## config.mk

```make
export PLATFORM = asap7
export DESIGN_NAME = exception_responder
export DESIGN_NICKNAME = d
export VERILOG_FILES = /design/src/rtl/exception_responder.sv
export SDC_FILE = /design/constraint.sdc
export NUM_CORES = 1
export LEC_CHECK = 0
export ABC_CLOCK_PERIOD_IN_PS = 320
export BUFFER_PORTS_ARGS = -buffer_cell BUFx2_ASAP7_75t_R
export CORE_MARGIN = 1
export CORE_UTILIZATION = 35
export CORNER = TC
export CTS_BUF_LIST = BUFx8_ASAP7_75t_R
export DETAILED_ROUTE_END_ITERATION = 7
export SLEW_MARGIN = 20
export SYNTH_ARGS = -nofsm -noshare
export SYNTH_HDL_FRONTEND = slang
export SYNTH_SLANG_ARGS = --single-unit
```

## constraint.sdc

```tcl
# times in ps, capacitances in fF
create_clock -name clk -period 320 [get_ports clk]
set_input_delay 48 -clock clk [delete_from_list [all_inputs] [get_ports clk]]
set_output_delay 48 -clock clk [all_outputs]
set_load 5 [all_outputs]
```

## src/rtl/exception_responder.sv

```systemverilog
// Exception responder: captures the faulting PC and cause, flushes the pipeline,
// redirects fetch to the handler vector and returns to EPC+4 on eret.
module exception_responder #(
  parameter int                ADDR_W      = 32,
  parameter logic [ADDR_W-1:0] VECTOR_ADDR = ADDR_W'(32'h0000_0180)
) (
  input  logic              clk,
  input  logic              rst_n,
  input  logic              exc_flag,
  input  logic              exc_overflow,
  input  logic              exc_invalid_addr,
  input  logic              exc_div_zero,
  input  logic              exc_control,
  input  logic              exc_write2_0,
  input  logic [ADDR_W-1:0] exc_pc,
  input  logic              eret,
  output logic              flush,
  output logic              pc_redirect,
  output logic [ADDR_W-1:0] pc_target,
  output logic [ADDR_W-1:0] epc,
  output logic [2:0]        cause_code,
  output logic [4:0]        cause_mask,
  output logic              exl,
  output logic              double_fault
);

  typedef enum logic [2:0] {
    IDLE     = 3'd0,
    FLUSH    = 3'd1,
    REDIRECT = 3'd2,
    HANDLER  = 3'd3,
    RETURN   = 3'd4
  } state_e;

  state_e            state_q, state_d;
  logic [ADDR_W-1:0] epc_q, epc_d;
  logic [2:0]        code_q, code_d;
  logic [4:0]        mask_q, mask_d;
  logic              exl_q, exl_d;
  logic              df_q, df_d;

  logic [4:0] causes;
  logic       trigger;

  assign causes  = {exc_write2_0, exc_control, exc_overflow, exc_div_zero, exc_invalid_addr};
  assign trigger = exc_flag | (|causes);

  // Lowest-numbered cause wins; a bare exc_flag reports the "unknown" code 7.
  function automatic logic [2:0] prioritize(input logic [4:0] m);
    logic [2:0] code;
    code = 3'd7;
    if (m[0])      code = 3'd1;
    else if (m[1]) code = 3'd2;
    else if (m[2]) code = 3'd3;
    else if (m[3]) code = 3'd4;
    else if (m[4]) code = 3'd5;
    return code;
  endfunction

  always_ff @(posedge clk or negedge rst_n) begin
    if (!rst_n) begin
      state_q <= IDLE;
      epc_q   <= '0;
      code_q  <= '0;
      mask_q  <= '0;
      exl_q   <= 1'b0;
      df_q    <= 1'b0;
    end else begin
      state_q <= state_d;
      epc_q   <= epc_d;
      code_q  <= code_d;
      mask_q  <= mask_d;
      exl_q   <= exl_d;
      df_q    <= df_d;
    end
  end

  always_comb begin
    state_d = state_q;
    epc_d   = epc_q;
    code_d  = code_q;
    mask_d  = mask_q;
    exl_d   = exl_q;
    df_d    = df_q;

    unique case (state_q)
      IDLE: begin
        if (trigger) begin
          epc_d   = exc_pc;
          mask_d  = causes;
          code_d  = prioritize(causes);
          exl_d   = 1'b1;
          state_d = FLUSH;
        end
      end
      FLUSH:    state_d = REDIRECT;
      REDIRECT: state_d = HANDLER;
      HANDLER: begin
        if (eret) state_d = RETURN;
      end
      RETURN: begin
        exl_d   = 1'b0;
        state_d = IDLE;
      end
      default:  state_d = IDLE;
    endcase

    // Any trigger while already servicing is dropped but remembered until reset.
    if (state_q != IDLE && trigger) df_d = 1'b1;
  end

  always_comb begin
    flush       = (state_q == FLUSH);
    pc_redirect = (state_q == REDIRECT) || (state_q == RETURN);
    pc_target   = '0;
    if (state_q == REDIRECT)    pc_target = VECTOR_ADDR;
    else if (state_q == RETURN) pc_target = epc_q + ADDR_W'(4);
  end

  assign epc          = epc_q;
  assign cause_code   = code_q;
  assign cause_mask   = mask_q;
  assign exl          = exl_q;
  assign double_fault = df_q;

endmodule

```

---- Yosys cells after proc, flatten, opt, wreduce, memory -nomap -nowiden ----
Cells that the tools add are included.
operators by class
  add/subtract/negate cells ............... 1
  multiply operators ...................... 0
  div/mod/pow operators ................... 0
  order comparisons ....................... 0
  equal/unequal tests ..................... 6
  shift-type cells ........................ 0
  multiplexer cells ....................... 12
  bitwise operators ....................... 1
  reduce and logical (&&, ||, !) cells .... 9
operators by type and width
  operator                                                         number
  32-bit two-way mux                                               2
  32-bit by 3-bit adder with 32-bit output, second input constant  1
  3-bit two-way mux                                                5
  3-bit case mux with 4 select lines                               1
  3-bit by 2-bit == test with 1-bit output, second input constant  2
  2-bit AND reduction                                              3
  5-bit OR reduction                                               1
  2-bit two-way mux                                                2
  2-bit != test, second input constant                             2
  3-bit by 1-bit == test with 1-bit output, second input constant  1
  3-bit == test, second input constant                             1
  3-bit logical NOT                                                1
  3-bit nonzero test                                               1
  1-bit case mux with 2 select lines                               1
  2-bit nonzero test                                               1
  1-bit logical AND                                                1
  1-bit logical OR                                                 1
  1-bit two-way mux                                                1
  1-bit bitwise OR                                                 1
word-level totals
  register bits ........................... 45
  latch bits .............................. 0
  bits in writable memories ............... 0
  bits in read-only memories .............. 0
  input bits .............................. 41
  output and inout port bits .............. 76
  logic and storage cells ................. 35
  memories ................................ 0

---- Depth between registers and ports, before layout ----
Gate-level depths: netlist (run 1).
  word-level depth ........................ 5
  depth in mapped cells ................... 6

---- Worst setup path after synthesis (run 1) ----
No wires, ideal clock.
  kind .................................... flip-flop to output port
  from .................................... register epc_q[5] (netlist: epc[5])
  to ...................................... output port pc_target[28]
  data arrival time ....................... 289.3 ps
  data required time ...................... 272.0 ps
  setup slack ............................. -17.3 ps
  cell stages (with the launch flop) ...... 6
  buffers on the path ..................... 1
  cell sequence ........................... DFFASRHQNx1 > OR5x1 > BUFx6f > OR5x1 > OR5x1 > AOI211x1
between the ends
  cells in the longest elaborated chain, start to end .. 3
RTL lines
  what                                      line  source
  start, declared                           36    logic [ADDR_W-1:0] epc_q, epc_d;
  start signal, assigned                    70    epc_q <= epc_d;
  32-bit by 3-bit adder with 32-bit output  117   else if (state_q == RETURN) pc_target = epc_q + ADDR_W'(4);
  32-bit two-way mux                        117
  32-bit two-way mux                        116   if (state_q == REDIRECT) pc_target = VECTOR_ADDR;
  end, declared                             19    output logic [ADDR_W-1:0] pc_target,
Every way passes these cells.

---- Worst setup path in the final report (run 1) ----
  from .................................... register epc_q[3] (netlist: epc[3])
  to ...................................... output port pc_target[24]
Same word-level chain as after synthesis.

==> results of run 1 <==
==> worst reg2reg max path: cells and delay by family (launching register included) <==
family	cells	stage delay, ps
simple gates	2	78
buf+inv	1	27
flops	1	60
compound gates	2	87
==> final timing paths <==
| path | from | to | slack [ps] | cells past startpoint |
|---|---|---|---|---|
| max in group asynchronous | rst_n | double_fault | 242 | 1 |
| worst min register to register | cause_code[0] | cause_code[0] | 59 | 1 |
| worst max register to register | state_q[2] | epc[18] | 51 | 5 |
| min in group asynchronous | rst_n | epc[14] | 33 | 1 |
| worst min-delay path | eret | state_q[2] | 20 | 2 |
| worst max-delay path | epc[3] | pc_target[24] | -65 | 6 |
==> sequential cells by signal (all words and copies together), names as in the netlist <==
| signal | count |
|---|---|
| epc | 32 |
| cause_mask | 5 |
| cause_code | 3 |
| state_q | 3 |
| double_fault | 1 |
| exl | 1 |
==> layout make-up <==
type	count	area (um2)
clock buffer	6	1.05
timing repair buffer	160	13.7
tie	45	1.97
tap	78	2.27
clock inverter	2	0.160
multi-input combinational	204	20.3
fill	637	55.1
sequential	45	17.1
inverter	48	2.10
==> what timing repair did <==
item	4_1_cts	5_1_grt
gates resized for setup	53	0
endpoints found under the setup margin	26	26
pin swaps	17	7
setup buffers	5	0
cloned	1	0
==> power by group through the flow <==
stage | Sequential (uW) | Clock (uW) | Combinational (uW)
floorplan | 349 | 0 | 474
global placement | 330 | 0 | 702
detailed placement | 331 | 0 | 704
CTS | 326 | 128 | 726
global route | 331 | 131 | 754
finish | 325 | 124 | 721
==> kinds of logic after synthesis <==
kind of cell              Yosys count  synth area share [%]
and+or+nand+nor                   123                  28.2
AOI/OAI and AO/OA                  79                  20.4
buffers and inverters              67                  9.08
DFF                                45                  41.5
xor gates and xnor gates            2                 0.780
other                               1                 0.106
==> cell usage after synthesis (all sizes together) <==
master and instances:
AO32 2, OR5 7, OR2 6, DFFASRHQN 45, AOI21 5, AND4 1
BUF 19, OA211 4, NAND2 9, AOI221 1, NOR2 4, OAI21 13
XOR2 1, TIEHI 1, AOI22 1, AO21 42, INV 48, OA21 7
OR4 13, AND2 41, XNOR2 1, AND3 24, AOI211 1, OR3 13
OA31 3, NOR3 5
==> metrics by stage <==
stage | hold WS [ps] | std cells | util, %
2_1_floorplan | 26.8 | 361 | -
3_3_place_gp | 58.9 | 574 | 49.0
3_5_place_dp | 59.0 | 574 | 49.0
4_1_cts | 19.2 | 588 | 51.5
5_1_grt | 18.3 | 588 | 51.5
6_report | 19.7 | 588 | 51.5
==> per-layer routing <==
layer | vias to the layer above | track usage [%] | wire, um
M1 | 1406 | - | -
M2 | 1957 | 18.2 | 426
M3 | 207 | 14.9 | 486
M4 | 67 | 2.79 | 93
M5 | 0 | 2.78 | 53
M6 | 0 | 0 | 0
M7 | - | 0 | 0
==> flow_summary.toml, run 1 <==
[run_status]
outcome = "finished with violations"
failed_checks = "negative setup slack"

[routing]
drt-initial-drc-count = 67
ant_nets = 0
drc = 0
post_drt_wl_per_cell_um = 1.80
num_vias = 3637
routed_via_density = 6.19
firstDrtPassIters = 2
wirelength_um = 1060

[setup_path]
crit_type = "flip-flop to output pin"
critPathMaxStageDelay_ps = 65
cpMaxStageDelayCell = "OR5x1"
cpMostUsedCell = "BUFx6f"
path_delay_family = "simple AND/OR/NAND/NOR gates"
cp_data_arrival_time_ps = 337
cp_cell_sequence = "OR5x1, OR4x1, BUFx6f, OR3x1, AND3x2, BUFx6f"
critical_path.max_fanout = 7
worst_setup_path_end_kind = "output pin"
cp-start-kind = "flip-flop"
cp_num_buf_inv = 2
required_ps = 272

[power]
leakagePower_uw = 0.0505
power.internal_uw = 649
power_uw = 1170
vdd_drop_max_v = 0.00726
seqPwrFrac_pct = 27.8
p_switching_uw = 521
p_clk_share_pct = 10.6
sw_frac_of_total_pct = 44.5
combinationalPowerShare_pct = 61.6
power_density_mw_per_mm2 = 20000

[sta]
fin_ws_ps = -65.1
relSlewSlack_pct = 35.2
slew_viol_final = 0
finalHoldViolCount = 0
rsz0062_at_grt = "true"
max_freq_mhz = 2600
fin_crit_ps = 385
setup-violations-final = 25
setup_tns_ps = -1294
tightest_slew_ps = 207
skew_ps = 2.18
finalCritPeriodShare_pct = 120

[yosys]
yosysUniqueCellTypes = 30
synth_seq_area_share_pct = 41.5
yosys.area.top_type_share_pct = 41.5
ys_ff_latch = 45
netlist_top_cells_area = "DFFASRHQNx1, AO21x1, AND2x2"
synth.cell_area_um2 = 41.1
ys_warn_count = 1
syn_inst = 317
synth_top_area_cell = "DFFASRHQNx1"
syn_area_per_cell_um2 = 0.130

[clocking]
cts_buffer_depth = 2
cts_tree = "done"
clock_latency_ps = 49
htreeDepth = 2
cts_root_buffer = "BUFx8"
cts_hold_buf = 0
clk_pin_slew_ps = 18
clock-sinks = 45
numCtsBuffers = 5

[die]
io_pins = 117
die_h_um = 12.8
dieArea_um2 = 165
row_count = 39
core_um2 = 114
start_util_pct = 36.1
die_w_um = 12.8

[cells_and_area]
mostFrequentLayoutCell = "BUFx2"
final_net_count = 550
layout_common_cells = "BUFx2, BUFx3, INVx1"
drive_gt1_share_pct = 46.1
final_area_um2 = 58.6
insertedDiodeCount = 0
area_growth_pct = 42.6

[placement]
post-place-ws_ps = -18.6
hpwlAfterDp_um = 828
routabilityCongestion = 0.543
portBuffers = 116
place_area_um2 = 55.7

[grt]
grt_pass1_vias = 3526
grt.overflow.total = 0
grt_usage_pct = 7.84
grt_pass1_wl_um = 1680
grt_max_degree = 46

[flow_run]
drv_cap = 0

[hold_path]
holdCritPathClass = "input port to flip-flop"
Power figures use the tool's default switching activity.
==> run 2, diff against run 1 <==
ABC_CLOCK_PERIOD_IN_PS = 440   (was 320)
clock period = 440 ps   (was 320 ps; I/O delays follow)
==> run 2 against run 1 <==
The flow now finishes without violations; via count fell by 2.7%; clock skew increased by 0.74 ps; clock power shrank 35%; utilization is 3.8 points lower; global-route usage barely moved; final cell count down 5.6%; clock-buffer cell count is 1 lower; worst hold slack better by 18 ps; critical path depth is 1 lower; combinational power down 39%; critical endpoint is now pc_target[28]; largest power group unchanged.
==> flow_summary.toml, run 2 (same netlist as run 1, synthesis figures left out) <==
[sta]
setup_tns_ps = 0
finalCritPeriodShare_pct = 97.5
tightest_slew_ps = 206
max_freq_mhz = 2330
fin_crit_ps = 429
finalHoldViolCount = 0
rsz0062_at_grt = "false"
slew_viol_final = 0
skew_ps = 2.92
relSlewSlack_pct = 35.8
setup-violations-final = 0

[die]
core_um2 = 114
io_pins = 117
dieArea_um2 = 165
die_h_um = 12.8
row_count = 39
start_util_pct = 36.1
die_w_um = 12.8

[clocking]
clk_pin_slew_ps = 18
cts_hold_buf = 0
clock-sinks = 45
cts_tree = "done"
clock_latency_ps = 49
cts_root_buffer = "BUFx8"
htreeDepth = 2
cts_buffer_depth = 2
numCtsBuffers = 5

[grt]
grt.overflow.total = 0
grt_max_degree = 46
grt_pass1_wl_um = 1660
grt.busiest_layer = "M2"
use_m4_pct = 3.23
grt_pass1_vias = 3374
use_m3_pct = 15.2
grt_usage_pct = 7.84
m2_usage_pct = 17.5

[cells_and_area]
insertedDiodeCount = 0
drive_gt1_share_pct = 41.7
area_growth_pct = 32.0
final_net_count = 518
mostFrequentLayoutCell = "BUFx2"
fin_cells = 555
fillers = 655
largest_reg_flops = 32
layout_common_cells = "BUFx2, INVx1, DFFASRHQNx1, TIEHIx1, AO21x1"

[power]
leakagePower_uw = 0.0407
vdd_drop_max_v = 0.00439
power_density_mw_per_mm2 = 14600
power_uw = 792

[run_status]
outcome = "finished, final reports clean"

[routing]
post_drt_wl_per_cell_um = 1.96
routed_via_density = 6.37
ant_nets = 0
wirelength_um = 1090
drc = 0
firstDrtPassIters = 3
num_vias = 3537
drt-initial-drc-count = 73

[placement]
placedCellCount = 541
portBuffers = 116
routabilityCongestion = 0.539
hpwlAfterDp_um = 808

[setup_path]
timing.rr.start = "state_q[0]"
critical_path.max_fanout = 5
worst_setup_path_end_kind = "output pin"
cp_cell_sequence = "OR5x2, OR5x1, OR5x1, AOI211x1, BUFx2"
cpMostUsedCell = "OR5x1"
crit_end = "pc_target[28]"
r2r_cells = 4
cp_data_arrival_time_ps = 363
required_ps = 374
reg2reg_slack_ps = 118
crit_type = "flip-flop to output pin"
cp-start-kind = "flip-flop"
r2r-end = "epc[27]"
crit_start = "epc[2]"
critPathMaxStageDelay_ps = 72
cpMaxStageDelayCell = "DFFASRHQNx1"

[hold_path]
holdCritPathClass = "input port to flip-flop"

[flow_run]
drv_cap = 0
[run 2: changes by cell type in the layout (fill, tap and decap cells not counted), sizes merged]
cell,delta
BUF,-34
OR5,+1
[run 2: layout make-up]
type	count	area [um2]	share of cell area, %
tie cells	45	1.97	3.63
clock buffers	5	0.875	1.61
well taps	78	2.27	4.19
repair buffers	127	9.45	17.4
multi-input cells	205	20.4	37.6
flip-flops and latches	45	17.1	31.4
inverters	48	2.10	3.87
clock inverters	2	0.131	0.242
[run 2: how the worst min path moves through the flow]
stage | from | to | slack (ps) | depth (start not counted)
finish | eret | state_q[2] | 38 | 2
global route | eret | state_q[2] | 38 | 2
CTS | eret | state_q[2] | 37 | 2
detailed placement | cause_code[0] | cause_code[0] | 59 | 1
global placement | cause_code[0] | cause_code[0] | 59 | 1
floorplan | rst_n | cause_code[0] | 45 | 0
[run 2: metrics by stage]
step	hold slack (ps)	setup WS, ps	instance area [um2]	utilization (%)
after global routing	37.9	2.57	54.3	47.7
after detailed placement	58.6	51.8	52.6	46.2
after global placement	58.5	53.3	52.6	46.2
final	38.0	11.1	54.3	47.7
after floorplan	44.8	84.7	43.0	-
after CTS	37.1	0.129	53.6	47.1
[run 2: per-layer routing]
layer  vias to the layer above  wire length, um
M1                        1345                -
M2                        1929              424
M3                         194              511
M4                          69              101
M5                           0               51
M6                           0                0
M7                           -                0
[run 2: worst max-delay path: cells and delay by family (launching register included)]
family	cells	cell delay [ps]
DFF	1	72
buffers and inverters	1	34
and+or+nand+nor	3	184
AOI/OAI and AO/OA	1	21
[run 2: repair_timing]
action,4_1_cts,5_1_grt
resized for setup,1,1
setup buffers,0,6
endpoints found under the setup margin,4,11
gates cloned,0,1
pin swaps,0,1
[run 2: report_power, final]
| part | switching, uW | leakage, uW | internal, uW |
|---|---|---|---|
| combinational | 260 | 0.0317 | 179 |
| clock | 40.7 | 0.00132 | 40.4 |
| sequential | 72.4 | 0.00770 | 199 |
==> run 3, diff against run 2 <==
CORE_MARGIN = 3   (was 1)
==> run 3 against run 2 <==
Register-to-register slack better by 13 ps; clock skew down 0.44 ps; clock-buffer cell count unchanged; total power about the same; setup slack worse by 3.6 ps; sequential cell count unchanged; final cell count unchanged; sequential power down 1%; wire length up 20%; critical endpoint is now pc_target[24]; via count up 0.42%; non-clock buffer count unchanged; critical path depth up 1.
==> flow_summary.toml, run 3 (same netlist as run 1, synthesis figures left out) <==
[run_status]
outcome = "finished, final reports clean"

[setup_path]
reg2reg_slack_ps = 130
worst_setup_path_end_kind = "output pin"
crit_type = "flip-flop to output pin"
cp-start-kind = "flip-flop"
cp_data_arrival_time_ps = 366
required_ps = 374
critical_path.max_fanout = 21

[clocking]
htreeDepth = 2
cts_buffer_depth = 2
numCtsBuffers = 5
clk_pin_slew_ps = 17
clock-sinks = 45
cts_root_buffer = "BUFx8"
clock_latency_ps = 49
cts_tree = "done"

[power]
power_density_mw_per_mm2 = 14600
vdd_drop_max_v = 0.00540
leakagePower_uw = 0.0411
power_uw = 793

[die]
io_pins = 117
row_count = 39
start_util_pct = 36.1
die_h_um = 16.8
dieArea_um2 = 283
core_um2 = 114
die_w_um = 16.8

[sta]
skew_ps = 2.48
fin_crit_ps = 432
slew_viol_final = 0
finalCritPeriodShare_pct = 98.3
finalHoldViolCount = 0
tightest_slew_ps = 211
setup_tns_ps = 0
hold_slack_ps = 38.0
setup-violations-final = 0
max_freq_mhz = 2310
relSlewSlack_pct = 34.1
rsz0062_at_grt = "false"

[cells_and_area]
insertedDiodeCount = 0
layout_common_cells = "BUFx2, INVx1, DFFASRHQNx1, TIEHIx1, AO21x1"
largest_reg_flops = 32
mostFrequentLayoutCell = "BUFx2"
final_net_count = 518
area_growth_pct = 32.2
drive_gt1_share_pct = 41.9
fillers = 657

[grt]
grt_pass1_wl_um = 1870
grt_pass1_vias = 3288
grt_usage_pct = 5.29
grt.overflow.total = 0
grt_max_degree = 46

[hold_path]
holdCritPathClass = "input port to flip-flop"

[routing]
ant_nets = 0
drc = 0
drt-initial-drc-count = 132
wirelength_um = 1310
routed_via_density = 6.40
firstDrtPassIters = 4
num_vias = 3552
post_drt_wl_per_cell_um = 2.35

[flow_run]
drv_cap = 0

[placement]
portBuffers = 116
routabilityCongestion = 0.571
hpwlAfterDp_um = 1040
[run 3: worst paths after layout]
path / start / to / depth (start not counted)
worst max-delay path: epc[3] / pc_target[24] / 6
worst min-delay path: eret / state_q[2] / 2
worst max register to register: state_q[2] / epc[16] / 4
worst min register to register: cause_code[0] / cause_code[0] / 1
max in group asynchronous: rst_n / epc[24] / 1
min in group asynchronous: rst_n / epc[13] / 1
[run 3: repair_timing]
item	in CTS	in global routing
hold buffers	0	0
cloned	0	1
pin swaps	0	2
resized for setup	3	0
setup buffers	0	6
endpoints found under the setup margin	6	7
[run 3: layout make-up]
| type | count | area (um2) | area share, % |
|---|---|---|---|
| clock buffers | 5 | 0.875 | 1.61 |
| clock inverters | 2 | 0.131 | 0.242 |
| inverters | 48 | 2.10 | 3.86 |
| multi-input cells | 205 | 20.4 | 37.6 |
| flip-flops and latches | 45 | 17.1 | 31.4 |
| well taps | 78 | 2.27 | 4.19 |
| tie cells | 45 | 1.97 | 3.62 |
| repair buffers | 127 | 9.51 | 17.5 |
[run 3: stage by stage]
| step | std cells | utilization (%) | instance area, um2 | setup slack (ps) |
|---|---|---|---|---|
| floorplan | 361 | - | 43.0 | 84.7 |
| global placement | 541 | 46.3 | 52.6 | 52.5 |
| detailed placement | 541 | 46.3 | 52.6 | 50.2 |
| CTS | 548 | 47.2 | 53.7 | 3.94 |
| global route | 555 | 47.8 | 54.3 | 0.502 |
| finish | 555 | 47.8 | 54.3 | 7.52 |
[run 3: power by group]
part / leakage (uW) / switching [uW] / internal (uW)
clock network: 0.00132 / 40.6 / 40.3
logic: 0.0321 / 266 / 177
registers: 0.00770 / 68.8 / 199
total: 0.0411 / 376 / 417
[run 3: worst max-delay path: stages (launching register included)]
cell	delay, ps
DFFASRHQNx1	76
OR5x2	66
OR4x1	42
BUFx4f	33
OR3x1	43
AND3x1	19
BUFx2	27
[run 3: layer usage]
layer	up-vias	global-route usage [%]	wire length, um
M4	76	3.46	181
M5	0	2.78	105
M3	226	9.55	562
M6	0	0	0
M2	1905	10.3	456
M1	1345	-	-
M7	-	0	0
